--- src/rtl/pic_8259.sv ---
// Simplified 8259A-style interrupt controller: edge-triggered, fixed priority
// (IR0 highest), single controller, ICW/OCW programming at BASE and BASE+1.
module pic_8259 #(
  parameter logic [11:0] BASE         = 12'h020,
  parameter logic [7:0]  RESET_VECTOR = 8'h08
) (
  input  logic        clk,
  input  logic        reset,
  input  logic [11:0] port,
  input  logic [7:0]  iodin,
  output logic [7:0]  iodout,
  input  logic        iord,
  input  logic        iowr,
  input  logic [7:0]  ir,
  input  logic        inta,
  output logic        intr,
  output logic [7:0]  vector
);

  typedef enum logic [1:0] {READY, ICW2, ICW3, ICW4} state_t;

  state_t      state, state_next;
  logic        cs_cmd, cs_mask;
  logic [7:0]  irr, isr, imr, ir_prev;
  logic [4:0]  vbase;
  logic        aeoi, rd_isr, sngl, ic4;

  logic        wr_cmd, wr_mask, icw1;
  logic        ready, load_vbase, load_aeoi, ocw1, ocw2, ocw3, ack;
  logic [7:0]  req, irr_next, isr_next;
  logic [2:0]  hp;
  logic [3:0]  cur;
  logic        pend;

  // Chip selects are registered, so the address must settle a cycle before the strobe.
  always_ff @(posedge clk) begin
    cs_cmd  <= (port == BASE);
    cs_mask <= (port == BASE + 12'd1);
  end

  assign wr_cmd  = iowr & cs_cmd;
  assign wr_mask = iowr & cs_mask;
  assign icw1    = wr_cmd & iodin[4];

  // Lowest set index wins: scan downwards so the last hit is the winner.
  always_comb begin
    req = irr & ~imr;
    hp  = 3'd0;
    cur = 4'd8;
    for (int i = 7; i >= 0; i--) begin
      if (req[i]) hp = 3'(i);
      if (isr[i]) cur = 4'(i);
    end
    pend = (req != 8'h00) && ({1'b0, hp} < cur);
  end

  always_ff @(posedge clk) begin
    if (reset) state <= READY;
    else       state <= state_next;
  end

  always_comb begin
    state_next = state;
    if (icw1) begin
      state_next = ICW2;
    end else if (wr_mask) begin
      case (state)
        ICW2:    state_next = !sngl ? ICW3 : (ic4 ? ICW4 : READY);
        ICW3:    state_next = ic4 ? ICW4 : READY;
        ICW4:    state_next = READY;
        default: state_next = state;
      endcase
    end
  end

  always_comb begin
    ready      = (state == READY);
    load_vbase = (state == ICW2) && wr_mask;
    load_aeoi  = (state == ICW4) && wr_mask;
    ocw1       = ready && wr_mask;
    ocw2       = ready && wr_cmd && (iodin[4:3] == 2'b00);
    ocw3       = ready && wr_cmd && (iodin[4:3] == 2'b01);
    ack        = ready && inta && pend;
  end

  // EOI clears land before the acknowledge sets; a new edge beats its own ack.
  always_comb begin
    isr_next = isr;
    if (ocw2 && iodin[7:5] == 3'b001 && cur != 4'd8) isr_next[cur[2:0]] = 1'b0;
    if (ocw2 && iodin[7:5] == 3'b011)                isr_next[iodin[2:0]] = 1'b0;
    if (ack && !aeoi)                                isr_next[hp] = 1'b1;
    irr_next = irr;
    if (ack) irr_next[hp] = 1'b0;
    irr_next = irr_next | (ir & ~ir_prev);
  end

  always_ff @(posedge clk) begin
    if (reset) begin
      iodout  <= 8'hFF;
      intr    <= 1'b0;
      vector  <= 8'h00;
      irr     <= 8'h00;
      isr     <= 8'h00;
      imr     <= 8'hFF;
      ir_prev <= 8'h00;
      vbase   <= RESET_VECTOR[7:3];
      aeoi    <= 1'b0;
      rd_isr  <= 1'b0;
      sngl    <= 1'b0;
      ic4     <= 1'b0;
    end else begin
      ir_prev <= ir;
      intr    <= pend && ready;
      if (iord) begin
        if (cs_cmd)       iodout <= rd_isr ? isr : irr;
        else if (cs_mask) iodout <= imr;
        else              iodout <= 8'hFF;
      end
      if (ready && inta)
        vector <= (pend && !icw1) ? {vbase, hp} : {vbase, 3'd7};
      if (icw1) begin
        irr    <= 8'h00;
        isr    <= 8'h00;
        imr    <= 8'h00;
        rd_isr <= 1'b0;
        aeoi   <= 1'b0;
        sngl   <= iodin[1];
        ic4    <= iodin[0];
      end else begin
        irr <= irr_next;
        isr <= isr_next;
        if (ocw1)               imr    <= iodin;
        if (ocw3 && iodin[1])   rd_isr <= iodin[0];
        if (load_vbase)         vbase  <= iodin[7:3];
        if (load_aeoi)          aeoi   <= iodin[1];
      end
    end
  end

endmodule

--- config.mk ---
export PLATFORM = ihp-sg13g2
export DESIGN_NAME = pic_8259
export DESIGN_NICKNAME = d
export VERILOG_FILES = /design/src/rtl/pic_8259.sv
export SDC_FILE = /design/constraint.sdc
export NUM_CORES = 1
export LEC_CHECK = 0
export ABC_CLOCK_PERIOD_IN_PS = 1200
export BUFFER_PORTS_ARGS = -buffer_cell sg13g2_buf_4
export CORE_ASPECT_RATIO = 0.5
export CORE_UTILIZATION = 43
export DETAILED_ROUTE_END_ITERATION = 10
export PLACE_DENSITY = 0.66
export SYNTH_ARGS = -nofsm -noshare
export SYNTH_HDL_FRONTEND = slang
export SYNTH_SLANG_ARGS = --single-unit
export TNS_END_PERCENT = 1
--- constraint.sdc ---
create_clock -name clk -period 1.2 [get_ports clk]
set_input_delay 0.18 -clock clk [delete_from_list [all_inputs] [get_ports clk]]
set_output_delay 0.18 -clock clk [all_outputs]
set_load 0.005 [all_outputs]
--- ihp-sg13g2_excerpts/config.mk ---
# Some lines of ihp-sg13g2/config.mk
# A value set with ?= is a default, which the design's own settings replace.
export DONT_USE_CELLS += \
sg13g2_lgcp_1 \
sg13g2_sighold \
sg13g2_slgcp_1 \
sg13g2_dfrbp_2
export CORE_MARGIN ?= 17.5
export PLACE_DENSITY ?= 0.65
export MIN_ROUTING_LAYER    ?= Metal2
export MAX_ROUTING_LAYER    ?= Metal5
--- ihp-sg13g2_excerpts/tech.lef ---
# Some lines of ihp-sg13g2/lef/sg13g2_tech.lef
LAYER Metal1
  TYPE ROUTING ;
  DIRECTION HORIZONTAL ;
  PITCH 0.42 ;
  WIDTH 0.16 ;
END Metal1
LAYER Metal2
  TYPE ROUTING ;
  DIRECTION VERTICAL ;
  PITCH 0.48 ;
  WIDTH 0.20 ;
END Metal2
LAYER Metal3
  TYPE ROUTING ;
  DIRECTION HORIZONTAL ;
  PITCH 0.42 ;
  WIDTH 0.20 ;
END Metal3
LAYER Metal4
  TYPE ROUTING ;
  DIRECTION VERTICAL ;
  PITCH 0.48 ;
  WIDTH 0.20 ;
END Metal4
LAYER Metal5
  TYPE ROUTING ;
  DIRECTION HORIZONTAL ;
  PITCH 0.42 ;
  WIDTH 0.20 ;
END Metal5
# Some lines of ihp-sg13g2/lef/sg13g2_stdcell.lef
SITE CoreSite
  CLASS CORE ;
  SIZE 0.48 BY 3.78 ;
END CoreSite
--- ihp-sg13g2_excerpts/setRC.tcl ---
# Some lines of ihp-sg13g2/setRC.tcl
# Resistance in kohm and capacitance in pF, per um of wire. Final timing uses extracted values instead.
set_layer_rc -layer Metal2 -resistance 2.53519E-03 -capacitance 1.69121E-04
set_layer_rc -layer Metal3 -resistance 1.54329E-03 -capacitance 1.82832E-04
set_layer_rc -layer Metal4 -resistance 6.31424E-04 -capacitance 1.66454E-04
set_layer_rc -layer Metal5 -resistance 6.84051E-04 -capacitance 8.57431E-05
set_wire_rc -signal -resistance 2.07259E-03 -capacitance 1.73072E-04
set_wire_rc -clock -resistance 2.48603E-03 -capacitance 1.44812E-04
--- ihp-sg13g2_excerpts/cells.lib ---
/* Excerpt of the cell library that the flow read, with its values unchanged. Cells: for some kinds
   of gate, the type with the most total area after synthesis of run 1. It also covers part of the
   worst setup path after layout of run 1. Some of that path's arcs have their delay table, with
   only the index points near the path's slews and loads. Where several tables fit an arc's edges,
   the slowest sets its delay; tables that set no delay on this path are left out. Everything else
   is left out. */
/* ihp-sg13g2/lib/sg13g2_stdcell_typ_1p20V_25C.lib */
library (sg13g2_stdcell_typ_1p20V_25C) {
  delay_model : table_lookup;
  capacitive_load_unit (1,pf);
  leakage_power_unit : "1pW";
  time_unit : "1ns";
  voltage_unit : "1V";
  input_threshold_pct_fall : 50;
  input_threshold_pct_rise : 50;
  nom_temperature : 25;
  nom_voltage : 1.2;
  output_threshold_pct_fall : 50;
  output_threshold_pct_rise : 50;
  slew_lower_threshold_pct_fall : 20;
  slew_lower_threshold_pct_rise : 20;
  slew_upper_threshold_pct_fall : 80;
  slew_upper_threshold_pct_rise : 80;
  operating_conditions (sg13g2_stdcell_typ_1p20V_25C) {
    process : 1;
    temperature : 25;
    voltage : 1.2;
  }
  lu_table_template (TIMING_DELAY_7x7ds1) {
    variable_1 : input_net_transition;
    variable_2 : total_output_net_capacitance;
  }
  cell (sg13g2_a21oi_1) {
    area : 9.072;
    cell_leakage_power : 114.477;
    pin (Y) {
      direction : "output";
      function : "!((A1*A2)+B1)";
    }
    pin (A1) {
      direction : "input";
      capacitance : 0.00301392;
      rise_capacitance : 0.00298592;
      fall_capacitance : 0.00304192;
    }
    pin (A2) {
      direction : "input";
      capacitance : 0.00304949;
      rise_capacitance : 0.00309582;
      fall_capacitance : 0.00300316;
    }
    pin (B1) {
      direction : "input";
      capacitance : 0.00287829;
      rise_capacitance : 0.0029488;
      fall_capacitance : 0.00280779;
    }
  }
  cell (sg13g2_a221oi_1) {
    area : 14.5152;
    pin (Y) {
      direction : "output";
      function : "!((A1*A2)+(B1*B2)+C1)";
      timing () {
        related_pin : "B2";
        timing_sense : negative_unate;
        timing_type : combinational;
        when : "(A1 * !A2 * B1 * !C1)";
        cell_rise (TIMING_DELAY_7x7ds1) {
          index_1 ("0.0186, 0.0966, 0.174");
          index_2 ("0.001, 0.0234");
          values ( \
            "0.107336, 0.3069", \
            "0.136267, 0.33759", \
            "0.157489, 0.364341" \
          );
        }
      }
    }
    pin (A1) {
      direction : "input";
      capacitance : 0.00296655;
      rise_capacitance : 0.00294125;
      fall_capacitance : 0.00299185;
    }
    pin (A2) {
      direction : "input";
      capacitance : 0.00300247;
      rise_capacitance : 0.00305076;
      fall_capacitance : 0.00295419;
    }
    pin (B1) {
      direction : "input";
      capacitance : 0.00292453;
      rise_capacitance : 0.00291621;
      fall_capacitance : 0.00293285;
    }
    pin (B2) {
      direction : "input";
      capacitance : 0.00302059;
      rise_capacitance : 0.00308525;
      fall_capacitance : 0.00295594;
    }
    pin (C1) {
      direction : "input";
      capacitance : 0.0028559;
      rise_capacitance : 0.00293337;
      fall_capacitance : 0.00277843;
    }
  }
  cell (sg13g2_buf_1) {
    area : 7.2576;
    pin (X) {
      direction : "output";
      function : "A";
      timing () {
        related_pin : "A";
        timing_sense : positive_unate;
        timing_type : combinational;
        cell_rise (TIMING_DELAY_7x7ds1) {
          index_1 ("0.0186, 0.0966, 0.174");
          index_2 ("0.001, 0.0234");
          values ( \
            "0.0497009, 0.115315", \
            "0.0829743, 0.149228", \
            "0.103788, 0.170779" \
          );
        }
      }
    }
    pin (A) {
      direction : "input";
      capacitance : 0.00226339;
      rise_capacitance : 0.00229273;
      fall_capacitance : 0.00223405;
    }
  }
  cell (sg13g2_dfrbpq_1) {
    area : 48.9888;
    cell_leakage_power : 510.516;
    pin (Q) {
      direction : "output";
      function : "IQ";
      timing () {
        related_pin : "CLK";
        timing_sense : non_unate;
        timing_type : rising_edge;
        cell_fall (TIMING_DELAY_7x7ds1) {
          index_1 ("0.0186, 0.0966");
          index_2 ("0.001, 0.0234");
          values ( \
            "0.154285, 0.209118", \
            "0.191894, 0.246853" \
          );
        }
      }
    }
    pin (CLK) {
      direction : "input";
      capacitance : 0.00276968;
      rise_capacitance : 0.00296935;
      fall_capacitance : 0.00253673;
    }
    pin (D) {
      direction : "input";
      capacitance : 0.00141962;
      rise_capacitance : 0.00140953;
      fall_capacitance : 0.00142972;
    }
    pin (RESET_B) {
      direction : "input";
      capacitance : 0.00508666;
      rise_capacitance : 0.00509659;
      fall_capacitance : 0.00507838;
    }
    ff (IQ,IQN) {
      clear : "RESET_B'";
      clocked_on : "CLK";
      next_state : "D";
    }
  }
  cell (sg13g2_nand2_1) {
    area : 7.2576;
    cell_leakage_power : 81.2456;
    pin (Y) {
      direction : "output";
      function : "!(A*B)";
    }
    pin (A) {
      direction : "input";
      capacitance : 0.00288593;
      rise_capacitance : 0.00292764;
      fall_capacitance : 0.00284422;
    }
    pin (B) {
      direction : "input";
      capacitance : 0.00297812;
      rise_capacitance : 0.00309603;
      fall_capacitance : 0.0028602;
    }
  }
  cell (sg13g2_nor2_1) {
    area : 7.2576;
    cell_leakage_power : 82.9235;
    pin (Y) {
      direction : "output";
      function : "!(A+B)";
    }
    pin (A) {
      direction : "input";
      capacitance : 0.00304068;
      rise_capacitance : 0.00301218;
      fall_capacitance : 0.00306918;
    }
    pin (B) {
      direction : "input";
      capacitance : 0.00291906;
      rise_capacitance : 0.00299277;
      fall_capacitance : 0.00284534;
    }
  }
  cell (sg13g2_o21ai_1) {
    area : 9.072;
    cell_leakage_power : 126.64;
    pin (Y) {
      direction : "output";
      function : "!((A1+A2)*B1)";
      timing () {
        related_pin : "A2";
        timing_sense : negative_unate;
        timing_type : combinational;
        cell_fall (TIMING_DELAY_7x7ds1) {
          index_1 ("0.0186, 0.0966, 0.174, 0.3294");
          index_2 ("0.001, 0.0234");
          values ( \
            "0.0393224, 0.133673", \
            "0.0625656, 0.168741", \
            "0.0752713, 0.197652", \
            "0.0903018, 0.244209" \
          );
        }
      }
    }
    pin (A1) {
      direction : "input";
      capacitance : 0.00337155;
      rise_capacitance : 0.00346418;
      fall_capacitance : 0.00327892;
    }
    pin (A2) {
      direction : "input";
      capacitance : 0.0033406;
      rise_capacitance : 0.00352754;
      fall_capacitance : 0.00315366;
    }
    pin (B1) {
      direction : "input";
      capacitance : 0.00320963;
      rise_capacitance : 0.00329962;
      fall_capacitance : 0.00311964;
    }
  }
}
* Word-level counts from Yosys, hierarchy flattened *
Index checks and enable logic that the tools add are counted.

word-level totals
  output and inout bits = 17
  word-level logic and storage cells = 117
  bits of input ports = 33
  bits in registers = 62

cells by class
  multiplexer cells = 37
  bitwise operators = 16
  magnitude comparators = 7
  equality and inequality tests = 9
  reduce and logical (&&, ||, !) cells = 32

operators with widths
  cell                 number
  $mux 8               9
  $and 8x8->8          5
  $not 8->8            5
  $mux 4               8
  $mux 3               9
  $eq 12x6->1 const B  2
  $logic_and 1x1->1    19
  $or 8x8->8           2
  $lt 3x4->1 const B   3
  $demux 1 s3          3
  $ge 3x1->1 const B   3
  $reduce_bool 8->1    1
  $pmux 2 s3           1
  $reduce_and 2->1     3
  $mux 1               5
  $eq 2x1->1 const B   2
  $eq 2x2->1 const B   2
  $logic_not 2->1      2
  $lt 3x4->1           1
  $mux 2               2
  $ne 4x4->1 const B   1
  $reduce_bool 2->1    2
  $reduce_bool 4->1    1
  $and 1x1->1          3
  other kinds (6)      7

* Depth between registers and ports, before layout *
Gate-level depths: netlist of run 1.

  depth after elaboration = 19
  mapped depth = 8
  depth with buffers taken out = 6

* Least setup slack after synthesis of run 1 *
Ideal clock, no wire load.

  path kind = register -> register
  start = register state[1]
  end = register isr[5]
  path buffers = 0
  cell stages (with the launch flop) = 7
  data arrival time = 1.065 ns
  setup time = 0.119 ns
  data required time = 1.081 ns
  slack = 0.015 ns
  period minus slack after synthesis = 1.185 ns
  cells stage by stage = dfrbpq_1 -> or3_1 -> or4_1 -> nor2_1 -> and3_1 -> a221oi_1 -> a21o_1

between the ends
  longest elaborated chain between the ends = 10
  elaborated cells between the ends (all ways) = 14
  classes of those cells = 3 x mux; 2 x bitwise; 9 x reduce/logical

ends and longest elaborated chain
  what                             line  text
  from (decl)                      22    state_t state, state_next;
  from (signal assigned)           59    else state <= state_next;
  $logic_not 2->1 (*)              77    ready = (state == READY);
  $logic_and 1x1->1 (2 in series)  81    ocw2 = ready && wr_cmd && (iodin[4:3] == 2'b00);
  $logic_and 1x1->1 (2 in series)  89    if (ocw2 && iodin[7:5] == 3'b001 && cur != 4'd8) isr_next[cur[2:0]] = 1'b0;
  $mux 8                           89
  $and 8x8->8 (no source line)     --
  $mux 8                           90    if (ocw2 && iodin[7:5] == 3'b011) isr_next[iodin[2:0]] = 1'b0;
  $or 8x8->8 (no source line)      --
  $mux 8 (*)                       91    if (ack && !aeoi) isr_next[hp] = 1'b1;
  to (signal assigned)             131   isr <= isr_next;
  to (decl)                        24    logic [7:0] irr, isr, imr, ir_prev;

Every way passes the cells marked *; elsewhere a longest branch is shown, timed or not.
A chain may end at the register's enable or synchronous reset.

* Worst setup path in the final report of run 1 *
  start = register imr[7]
  end = register vector[2]

between the ends
  longest elaborated chain between the ends = 14
  elaborated cells between the ends (all ways) = 15
  classes of those cells = 1 x order compare; 9 x mux; 2 x bitwise; 3 x reduce/logical

ends and longest elaborated chain
  what                    line  text
  from (decl)             24
  from (signal assigned)  132   if (ocw1) imr <= iodin;
  $not 8->8 (*)           47    req = irr & ~imr;
  $and 8x8->8 (*)         47
  $mux 3 (8 in series)    51    if (req[i]) hp = 3'(i);
  $lt 3x4->1              54    pend = (req != 8'h00) && ({1'b0, hp} < cur);
  $logic_and 1x1->1       54
  $logic_and 1x1->1       120   vector <= (pend && !icw1) ? {vbase, hp} : {vbase, 3'd7};
  $mux 3 (*)              120
  to (signal assigned)    120
  to (decl)               17    output logic [7:0] vector

Marks and branches as above.

* Use of the excerpt's cells after synthesis of run 1 *
cells by type
  cell              number  area of all instances (sq um)
  dfrbpq_1          62      3037.3
  nand2_1           51      370.1
  o21ai_1           32      290.3
  nor2_1            39      283.0
  a21oi_1           30      272.2
  a221oi_1          10      145.2
  buf_1             15      108.9
  other types (24)  155     1601.7
  total             394     6108.7

* Cell delays on the worst setup path of the routed design of run 1 *
With extracted wires. A load is pins plus wire; the timer also models wire resistance, so a delay can differ from the table's value at that load.

launch
  path kind = register -> register
  launch clock arrival = 0.2924 ns

arc by arc
  cell      timing arc  edges         wire delay to the input (ns)  slew at the input (ns)  fanout  load (pF)  arc delay (ns)  arrival at the output (ns)
  dfrbpq_1  CLK -> Q    rise -> fall  0.0000                        0.0272                  2       0.0085     0.1769          0.4693
  nand2b_2  A_N -> Y    fall -> fall  0.0001                        0.0350                  4       0.0138     0.1213          0.5907
  a221oi_1  B2 -> Y     fall -> rise  0.0001                        0.0560                  2       0.0119     0.2184          0.8092
  o21ai_1   A2 -> Y     rise -> fall  0.0002                        0.2085                  2       0.0083     0.1209          0.9303
  buf_2     A -> X      fall -> fall  0.0001                        0.0786                  5       0.0229     0.1187          1.0491
  a22oi_1   A1 -> Y     fall -> rise  0.0003                        0.0479                  2       0.0072     0.1018          1.1512
  buf_1     A -> X      rise -> rise  0.0000                        0.1076                  1       0.0040     0.0949          1.2461
  o21ai_1   A2 -> Y     rise -> fall  0.0000                        0.0295                  2       0.0098     0.0801          1.3262
  buf_2     A -> X      fall -> fall  0.0001                        0.0787                  2       0.0166     0.1102          1.4366
  a21oi_2   A1 -> Y     fall -> rise  0.0001                        0.0387                  1       0.0056     0.0630          1.4996

end of the path
  data arrival time = 1.4997 ns
  data required time = 1.3709 ns
  slack = -0.1288 ns

==> reports/metrics.cfg, run 1 <==
[status]
status=complete, but fails checks
violations_in_the_final_reports=max-fanout violations, negative setup slack

[floorplan]
std_cell_rows=21
die_w_um=204
die_height_um=119
floorplan.tapcells=0
initial_core_util=0.458
area_of_the_die_um2=24300
core_area_um2=13300
floorplan.io_pins=50

[power]
p_leak_nw=332
fin_total_pwr_w=0.00587
ir_drop_mv=18.6
cellPowerDensity_nw_per_um2=648

[timing]
totalNegativeSetupSlack_ns=-1.18
timing.clock.skew_ns=0.00677
setup_ws_final_ns=-0.129
final.period_utilization=1.11
timing_worst_slew_pin_value_ns=0.209
fmax_mhz=753
report.final.setup_viol=18
number_of_max_fanout_violations_in_the_final_report=1
grt_setup_unrepaired=true
post-route-min-period_ns=1.33
final-max-slew-violation-count=0
slew_headroom=0.917
worst_hold_slack_ns=0.0185
hold_viol=0

[detailed_routing]
detailedRoute.firstIterationViolations=219
drt-vias-per-instance=5.37
drc=0
post_drt_wl_per_cell_um=23.0
metal2Wirelength_um=7170
metal3WireLength_um=7010
detail-route-antenna-nets=0
wire_length_on_metal4_um=463
wl_um=14600
vias=3421
drt_pre_antenna_iters=4

[clock_network]
cts.htree.levels=4
clock-sinks=62
clk_latency_ns=0.30
clock_tree.buffer_depth=2
cts_hold_buf=0
clockRootBuffer=sg13g2_buf_8
cts_made_buffers=17
clock_tree_from_tritoncts=done
cts.clk_slew.worst_paths_ns=0.03

[finish]
layout.nets=670
layout.cells.most_common_list=sg13g2_buf_1, sg13g2_tiehi, sg13g2_dfrbpq_1, sg13g2_buf_4, sg13g2_nand2_1
drive_above_1_share=0.173
layout_commonest_cell=sg13g2_buf_1
final_core_utilization=0.679
area.growth.synth_to_final_pct=48.2
antenna-diode-count=0

[critical_path]
arrival_ns=1.50
critPathLaunchType=flop
cp_max_fo=5
cp.required_ns=1.37
path_class=flop to flop
end_kind=flop

[synthesis]
yosys_warnings=1
syn-mean-instance-area_um2=15.5
ys_seq_area_frac=0.497
postSynthCellCount=394
synthesized_flop_and_latch_total=62
synth_cell_types=31
synth_top_flop_cell=sg13g2_dfrbpq_1
synth_area_um2=6110

[grt]
vias_in_the_first_global_route=3645
grt_use_metal4=0.000761
grt_pass1_wl_um=23300
grt.overflow.total=0
global_router_s_overall_resource_usage=0.0868
busiest_layer=Metal2
grt.metal2_usage=0.205
grt_use_metal3=0.148
grt_max_degree=17
grt_antenna_before_repair=0

[flow_run]
max_cap_violations=0

[placed_design]
place_congestion=0.485
port_buffers=49
post-dp-hpwl_um=11700

[hold_path]
min-delay-path-class=input pin to flop

[sequential cells by signal, indices dropped and copies added, names as in the netlist, 2 cells and up]
register	flops
imr	8
iodout	8
ir_prev	8
irr	8
isr	8
vector	8
vbase	5
state	2
[layout make-up]
class,count,area (um^2)
inverters,12,65.3
fillers,667,4280
multi-input cells,302,2940
flip-flops and latches,62,3050
repair buffers,180,1790
tie cells,62,450
clock buffers,17,749
clock inverters,2,10.9
[cells in the mapped netlist (2+ instances only)]
library cell | n | area share
sg13g2_a21o_1 | 14 | 0.029
sg13g2_a21oi_1 | 30 | 0.045
sg13g2_a221oi_1 | 10 | 0.024
sg13g2_a22oi_1 | 11 | 0.020
sg13g2_and2_1 | 5 | 0.0074
sg13g2_and3_1 | 2 | 0.0042
sg13g2_and4_1 | 4 | 0.0095
sg13g2_buf_1 | 15 | 0.018
sg13g2_dfrbpq_1 | 62 | 0.50
sg13g2_inv_1 | 12 | 0.011
sg13g2_mux2_1 | 8 | 0.024
sg13g2_nand2_1 | 51 | 0.061
sg13g2_nand2b_1 | 28 | 0.042
sg13g2_nand3_1 | 15 | 0.022
sg13g2_nand3b_1 | 2 | 0.0042
sg13g2_nand4_1 | 2 | 0.0036
sg13g2_nor2_1 | 39 | 0.046
sg13g2_nor2b_1 | 27 | 0.040
sg13g2_nor3_1 | 11 | 0.016
sg13g2_nor4_1 | 4 | 0.0071
sg13g2_o21ai_1 | 32 | 0.048
[repair_timing]
action | 4_1_cts | 5_1_grt
setup buffers | 6 | 3
gates resized for setup | 16 | 6
endpoints found under the setup margin | 20 | 23
pin swaps | 11 | 6
[layer usage]
layer,up-vias,share of wire
Metal1,1844,-
Metal2,1501,0.49
Metal3,76,0.48
Metal4,0,0.032
Metal5,-,0
[cell families after synthesis]
group                  after synthesis  share of synthesized area
AND/OR/NAND/NOR                    197                      0.281
AO/OA/AOI/OAI                       97                      0.164
multiplexers                         8                     0.0238
flip-flops                          62                      0.497
buffers and inverters               29                     0.0324
other                                1                    0.00119
[metrics by stage]
| stage | std cells | area, um^2 | setup WS, ns |
|---|---|---|---|
| global placement | 609 | 8120 | -0.160 |
| floorplan | 455 | 6550 | 0.0154 |
| CTS | 634 | 9000 | -0.0886 |
| detailed placement | 609 | 8120 | -0.199 |
| global route | 637 | 9050 | -0.194 |
| finish | 637 | 9050 | -0.129 |
[worst paths after layout]
kind            start        end  slack (ns)  cells past startpoint
max            imr[7]  vector[2]       -0.13                      9
min           port[0]     cs_cmd        0.02                      2
max reg2reg    imr[7]  vector[2]       -0.13                      9
min reg2reg  vbase[3]  vector[6]        0.29                      2
[worst max-delay path, stage by stage, from the launching register on]
cell and delay, ns:
sg13g2_dfrbpq_1 0.18, sg13g2_nand2b_2 0.12, sg13g2_a221oi_1 0.22, sg13g2_o21ai_1 0.12
sg13g2_buf_2 0.12, sg13g2_a22oi_1 0.10, sg13g2_buf_1 0.09, sg13g2_o21ai_1 0.08
sg13g2_buf_2 0.11, sg13g2_a21oi_2 0.06
[report_power, final]
| part | switching, W | internal [W] |
|---|---|---|
| clock | 0.000774 | 0.00200 |
| combinational | 0.000140 | 0.000146 |
| sequential | 0.0000207 | 0.00279 |
| total | 0.000935 | 0.00493 |
Power figures use the tool's default switching activity.
==> run 2: changes to the inputs <==
- PLACE_DENSITY: 0.66 -> unset
- PLACE_DENSITY_LB_ADDON: unset -> 0.05
==> run 2 against run 1 <==
The run still ends with max-fanout violations, negative setup slack unresolved; worst hold slack gained 0.020 ns; critical path type unchanged; largest cell class unchanged; final area is 0.14% lower; critical path depth increased by 1; cell count shrank 0.94%.
==> reports/metrics.cfg, run 2 (synthesis gave the netlist of run 1 again) <==
[status]
status=complete, but fails checks  ; unchanged
violations_in_the_final_reports=max-fanout violations, negative setup slack  ; unchanged

[detailed_routing]
wl_um=15000  ; was 14600 um
drt-vias-per-instance=5.48  ; was 5.37
drt_pre_antenna_iters=4  ; unchanged
vias=3461  ; was 3421
detail-route-antenna-nets=0  ; unchanged
drc=0  ; unchanged
detailedRoute.firstIterationViolations=188  ; was 219
post_drt_wl_per_cell_um=23.7  ; was 23.0 um

[power]
fin_total_pwr_w=0.00586  ; was 0.00587 W
ir_drop_mv=13.1  ; was 18.6 mV
p_leak_nw=324  ; was 332 nW
cellPowerDensity_nw_per_um2=648  ; about the same

[critical_path]
cp.required_ns=1.38  ; was 1.37 ns
timing.rr.end=isr[7]  ; was vector[2]
arrival_ns=1.54  ; was 1.50 ns
critPathLaunchType=flop  ; unchanged
path_class=flop to flop  ; unchanged
r2r_cells=10  ; was 9
cp_max_fo=3  ; was 5
setup.reg_to_reg.worst_slack_ns=-0.16  ; was -0.13 ns
critical_path.reg2reg.startpoint=imr[6]  ; was imr[7]
end_kind=flop  ; unchanged

[finish]
area.growth.synth_to_final_pct=48.0  ; was 48.2%
layout.cells.most_common_list=sg13g2_buf_1, sg13g2_tiehi, sg13g2_dfrbpq_1, sg13g2_buf_4, sg13g2_nand2_1  ; unchanged
postLayoutCellArea_um2=9040  ; was 9050 um^2
stdcell_count=631  ; was 637
layout_commonest_cell=sg13g2_buf_1  ; unchanged
antenna-diode-count=0  ; unchanged
drive_above_1_share=0.190  ; was 0.173
fillers=705  ; was 667
layout.nets=664  ; was 670

[floorplan]
floorplan.tapcells=0  ; unchanged
die_height_um=119  ; unchanged
die_w_um=204  ; unchanged
floorplan.io_pins=50  ; unchanged
initial_core_util=0.458  ; unchanged
std_cell_rows=21  ; unchanged
area_of_the_die_um2=24300  ; unchanged
core_area_um2=13300  ; unchanged

[timing]
final.period_utilization=1.14  ; was 1.11
final-max-slew-violation-count=0  ; unchanged
hold_viol=0  ; unchanged
setup_ws_final_ns=-0.162  ; was -0.129 ns
report.final.setup_viol=20  ; was 18
worst_hold_slack_ns=0.0384  ; was 0.0185 ns
timing_worst_slew_pin_value_ns=0.261  ; was 0.209 ns
timing.clock.skew_ns=0.00818  ; was 0.00677 ns
fmax_mhz=734  ; was 753 MHz
slew_headroom=0.896  ; was 0.917
number_of_max_fanout_violations_in_the_final_report=1  ; unchanged
grt_setup_unrepaired=true  ; unchanged
post-route-min-period_ns=1.36  ; was 1.33 ns

[placed_design]
post-dp-hpwl_um=11600  ; was 11700 um
place_congestion=0.504  ; was 0.485
detailedPlace.worstSlack_ns=-0.0984  ; was -0.199 ns
port_buffers=49  ; unchanged
postPlaceCellArea_um2=8020  ; was 8120 um^2
place.detailed.instances=598  ; was 609

[clock_network]
clk_latency_ns=0.30  ; about the same
clock_tree_from_tritoncts=done  ; unchanged
clockRootBuffer=sg13g2_buf_8  ; unchanged
cts_made_buffers=17  ; unchanged
clock_tree.buffer_depth=2  ; unchanged
cts.clk_slew.worst_paths_ns=0.03  ; about the same
clock-sinks=62  ; unchanged
cts.htree.levels=4  ; unchanged

[grt]
global_router_s_overall_resource_usage=0.0869  ; was 0.0868
grt_max_degree=17  ; unchanged
grt.overflow.total=0  ; unchanged
grt_antenna_before_repair=0  ; unchanged
grt_pass1_wl_um=23200  ; was 23300 um
vias_in_the_first_global_route=3633  ; was 3645

[hold_path]
whs_path_depth=2  ; unchanged
hold_path_end=ir_prev[6]  ; was cs_cmd
holdCritStartpoint=ir[6]  ; was port[0]
min-delay-path-class=input pin to flop  ; unchanged

[flow_run]
max_cap_violations=0  ; unchanged

run 2: cell type report:
cell class / count / area (um^2) / area share
inverters: 12 / 65.3 / 0.00722
flip-flops and latches: 62 / 3050 / 0.337
tie cells: 62 / 450 / 0.0498
multi-input cells: 302 / 2960 / 0.328
clock buffers: 17 / 749 / 0.0829
clock inverters: 2 / 10.9 / 0.00120
repair buffers: 174 / 1750 / 0.194
run 2: how the worst max path moves through the flow:
stage	start	endpoint	slack (ns)	cells past startpoint
finish	imr[6]	isr[7]	-0.16	10
global route	imr[6]	isr[7]	-0.20	10
CTS	imr[7]	isr[4]	-0.06	8
detailed placement	iodin[4]	isr[3]	-0.1	8
global placement	imr[6]	isr[2]	-0.11	8
floorplan	state[1]	isr[5]	0.02	6
run 2: worst max-delay path, stage by stage, from the launching register on:
cell	delay, ns
sg13g2_dfrbpq_2	0.20
sg13g2_nand2b_2	0.11
sg13g2_buf_1	0.07
sg13g2_buf_1	0.07
sg13g2_buf_1	0.07
sg13g2_nand4_1	0.14
sg13g2_nand3_1	0.09
sg13g2_a22oi_1	0.11
sg13g2_nor3_2	0.14
sg13g2_buf_4	0.14
sg13g2_a21o_1	0.11
run 2: per-layer routing:
layer	GRT usage	wire [um]
Metal2	0.196	7090
Metal5	0	48
Metal4	0.00190	640
Metal3	0.155	7210
run 2: per-stage QoR:
step / setup TNS (ns) / util
after detailed placement: -1.08 / 0.602
after floorplan: 0 / -
after CTS: -0.720 / 0.672
final: -1.64 / 0.678
after global placement: -1.36 / 0.601
after global routing: -3.05 / 0.678
run 2: power by group:
group          total (W)  switching, W  internal, W
Sequential       0.00281     0.0000192      0.00279
Combinational   0.000288      0.000143     0.000145
Clock            0.00276      0.000767      0.00200
run 2: repair_timing:
| item | 4_1_cts | 5_1_grt |
|---|---|---|
| resized for setup | 21 | 11 |
| pin swaps | 20 | 10 |
| hold buffers | 1 | 0 |
| setup endpoints to repair | 25 | 31 |
| hold endpoints to repair | 1 | 0 |
| setup buffers | 8 | 5 |
==> run 3: changes to the inputs <==
- CELL_PAD_IN_SITES_DETAIL_PLACEMENT: unset -> 1
- CELL_PAD_IN_SITES_GLOBAL_PLACEMENT: unset -> 1
- CORE_ASPECT_RATIO: 0.5 -> 1.75
- CORE_UTILIZATION: 43 -> 41
==> run 3 against run 2 <==
The flow still finishes with violations (max-fanout violations, negative setup slack); worst hold slack barely moved; sequential cell count stayed put; cell count grew 0.63%; non-clock buffer count grew 4; clock skew decreased by 0.0011 ns; routed wire length increased by 15%; register-to-register slack worse by 0.07 ns; first-iteration DRC count increased by 26%; largest cell class unchanged; maximum frequency is 4.8% lower.
==> reports/metrics.cfg, run 3 (synthesis gave the netlist of run 1 again) <==
[status]
status=complete, but fails checks  ; unchanged
violations_in_the_final_reports=max-fanout violations, negative setup slack  ; unchanged

[floorplan]
std_cell_rows=42  ; was 21
die_height_um=196  ; was 119 um
core_area_um2=14600  ; was 13300 um^2
floorplan.tapcells=0  ; unchanged
initial_core_util=0.420  ; was 0.458
die_w_um=127  ; was 204 um
area_of_the_die_um2=25000  ; was 24300 um^2
floorplan.io_pins=50  ; unchanged

[finish]
drive_above_1_share=0.194  ; was 0.190
area.growth.synth_to_final_pct=48.4  ; was 48.0%
multi_input_comb_area_um2=2990  ; was 2960 um^2
layout.cells.most_common_list=sg13g2_buf_1, sg13g2_tiehi, sg13g2_dfrbpq_1, sg13g2_buf_4, sg13g2_nand2_1  ; unchanged
layout.nets=668  ; was 664
antenna-diode-count=0  ; unchanged
layout_commonest_cell=sg13g2_buf_1  ; unchanged
postLayoutCellArea_um2=9070  ; was 9040 um^2
fillers=998  ; was 705
sequential_standard_cell_area_um2=3050  ; about the same

[critical_path]
setup.reg_to_reg.worst_slack_ns=-0.23  ; was -0.16 ns
r2r_cells=11  ; was 10
end_kind=flop  ; unchanged
cp.buffers_inverters=6  ; was 4
timing.rr.end=isr[6]  ; was isr[7]
cp_max_fo=3  ; unchanged
arrival_ns=1.60  ; was 1.54 ns
critical_path.reg2reg.startpoint=irr[6]  ; was imr[6]
critPathLaunchType=flop  ; unchanged
cp.required_ns=1.37  ; was 1.38 ns
timing.critical_path.max_delay_family=buffers and inverters  ; was simple AND/OR/NAND/NOR gates
critical-path-slowest-cell=sg13g2_a221oi_1  ; was sg13g2_dfrbpq_2
critPathMostFrequentCell=sg13g2_buf_1  ; unchanged
worstPathCellList=buf_1 > nand2b_1 > a221oi_1 > buf_1 > buf_1 > buf_1 > buf_1 > nand2_2 > buf_4 > nor3_1 > a21o_1  ; was nand2b_2 > buf_1 > buf_1 > buf_1 > nand4_1 > nand3_1 > a22oi_1 > nor3_2 > buf_4 > a21o_1
cpPeakStageDelay_ns=0.24  ; was 0.20 ns
path_class=flop to flop  ; unchanged

[detailed_routing]
metal3WireLength_um=5710  ; was 7210 um
metal2Wirelength_um=10000  ; was 7090 um
post_drt_wl_per_cell_um=27.1  ; was 23.7 um
detail-route-antenna-nets=0  ; unchanged
detailedRoute.firstIterationViolations=236  ; was 188
drt-vias-per-instance=5.87  ; was 5.48
drt_pre_antenna_iters=4  ; unchanged
vias=3730  ; was 3461
wl_um=17200  ; was 15000 um
drc=0  ; unchanged
wire_length_on_metal4_um=1440  ; was 640 um

[power]
ir_drop_mv=7.50  ; was 13.1 mV
fin_total_pwr_w=0.00586  ; about the same
p_leak_nw=339  ; was 324 nW
cellPowerDensity_nw_per_um2=647  ; was 648 nW/um^2

[hold_path]
hold_path_end=ir_prev[3]  ; was ir_prev[6]
whs_path_depth=2  ; unchanged
min-delay-path-class=input pin to flop  ; unchanged
holdCritStartpoint=ir[3]  ; was ir[6]

[timing]
report.final.setup_viol=20  ; unchanged
fmax_mhz=699  ; was 734 MHz
slew_headroom=0.894  ; was 0.896
hold_viol=0  ; unchanged
grt_setup_unrepaired=true  ; unchanged
final.period_utilization=1.19  ; was 1.14
post-route-min-period_ns=1.43  ; was 1.36 ns
final-max-slew-violation-count=0  ; unchanged
timing_worst_slew_pin_value_ns=0.267  ; was 0.261 ns
setup_ws_final_ns=-0.231  ; was -0.162 ns
timing.clock.skew_ns=0.00709  ; was 0.00818 ns
totalNegativeSetupSlack_ns=-3.60  ; was -1.64 ns
number_of_max_fanout_violations_in_the_final_report=1  ; unchanged

[grt]
grt_antenna_before_repair=0  ; unchanged
grt.overflow.total=0  ; unchanged
global_router_s_overall_resource_usage=0.0987  ; was 0.0869
grt_max_degree=17  ; unchanged
vias_in_the_first_global_route=3710  ; was 3633
grt_pass1_wl_um=26400  ; was 23200 um

[clock_network]
clock-sinks=62  ; unchanged
clock_tree.buffer_depth=2  ; unchanged
clockRootBuffer=sg13g2_buf_8  ; unchanged
cts.htree.levels=4  ; unchanged
clk_latency_ns=0.30  ; about the same
cts_made_buffers=17  ; unchanged
clock_tree_from_tritoncts=done  ; unchanged
cts.clk_slew.worst_paths_ns=0.03  ; about the same

[placed_design]
port_buffers=49  ; unchanged
postPlaceCellArea_um2=8060  ; was 8020 um^2
post-dp-hpwl_um=13400  ; was 11600 um
place_congestion=0.582  ; was 0.504

[flow_run]
max_cap_violations=0  ; unchanged

==> run 3: layer usage <==
metal   share of wire  global-route usage  vias up
Metal3           0.33               0.120      182
Metal5         0.0028                   0        -
Metal1              -                   -     1853
Metal4          0.084             0.00904        4
Metal2           0.58               0.285     1691
==> run 3: how the worst max path moves through the flow <==
| stage | from | slack (ns) | cells after the start | to |
|---|---|---|---|---|
| 5_1_grt | irr[6] | -0.30 | 10 | vector[2] |
| 3_3_place_gp | imr[2] | -0.18 | 8 | isr[1] |
| 2_1_floorplan | state[1] | 0.02 | 6 | isr[5] |
| 3_5_place_dp | irr[4] | -0.26 | 9 | irr[7] |
| 6_report | irr[6] | -0.23 | 11 | isr[6] |
| 4_1_cts | irr[6] | -0.17 | 10 | vector[2] |
==> run 3: area by class of cell <==
cell class,instances,share of cell area
Sequential cell,62,0.336
Multi-Input combinational cell,302,0.330
Timing Repair Buffer,178,0.194
Clock buffer,17,0.0826
Tie cell,62,0.0496
Inverter,12,0.00720
Clock inverter,2,0.00120
==> run 3: worst register-to-register path, stage delays in order (launching register included) <==
cell and delay [ns]:
sg13g2_dfrbpq_2 0.18, sg13g2_buf_1 0.07, sg13g2_nand2b_1 0.08, sg13g2_a221oi_1 0.24
sg13g2_buf_1 0.13, sg13g2_buf_1 0.06, sg13g2_buf_1 0.06, sg13g2_buf_1 0.07
sg13g2_nand2_2 0.07, sg13g2_buf_4 0.10, sg13g2_nor3_1 0.10, sg13g2_a21o_1 0.13
==> run 3: through the flow <==
| step | hold WS (ns) | instances | setup WS, ns | utilization |
|---|---|---|---|---|
| detailed placement | 0.294 | 604 | -0.261 | 0.554 |
| CTS | 0.00303 | 626 | -0.173 | 0.611 |
| finish | 0.0382 | 635 | -0.231 | 0.623 |
| global route | 0.0109 | 635 | -0.299 | 0.623 |
| floorplan | 0.236 | 455 | 0.0154 | - |
| global placement | 0.289 | 604 | -0.179 | 0.554 |
==> run 3: where the power goes <==
part	total, W	internal [W]	switching (W)
clock network	0.00276	0.00200	0.000764
registers	0.00281	0.00279	0.0000214
logic	0.000294	0.000147	0.000147
total	0.00586	0.00493	0.000933
==> run 3: what timing repair did <==
item	CTS	global route
hold buffers	0	1
setup endpoints to repair	20	37
resized for setup	12	24
setup buffers	4	8
pin swaps	7	16
gates cloned	0	0
endpoints found under the hold margin	0	1
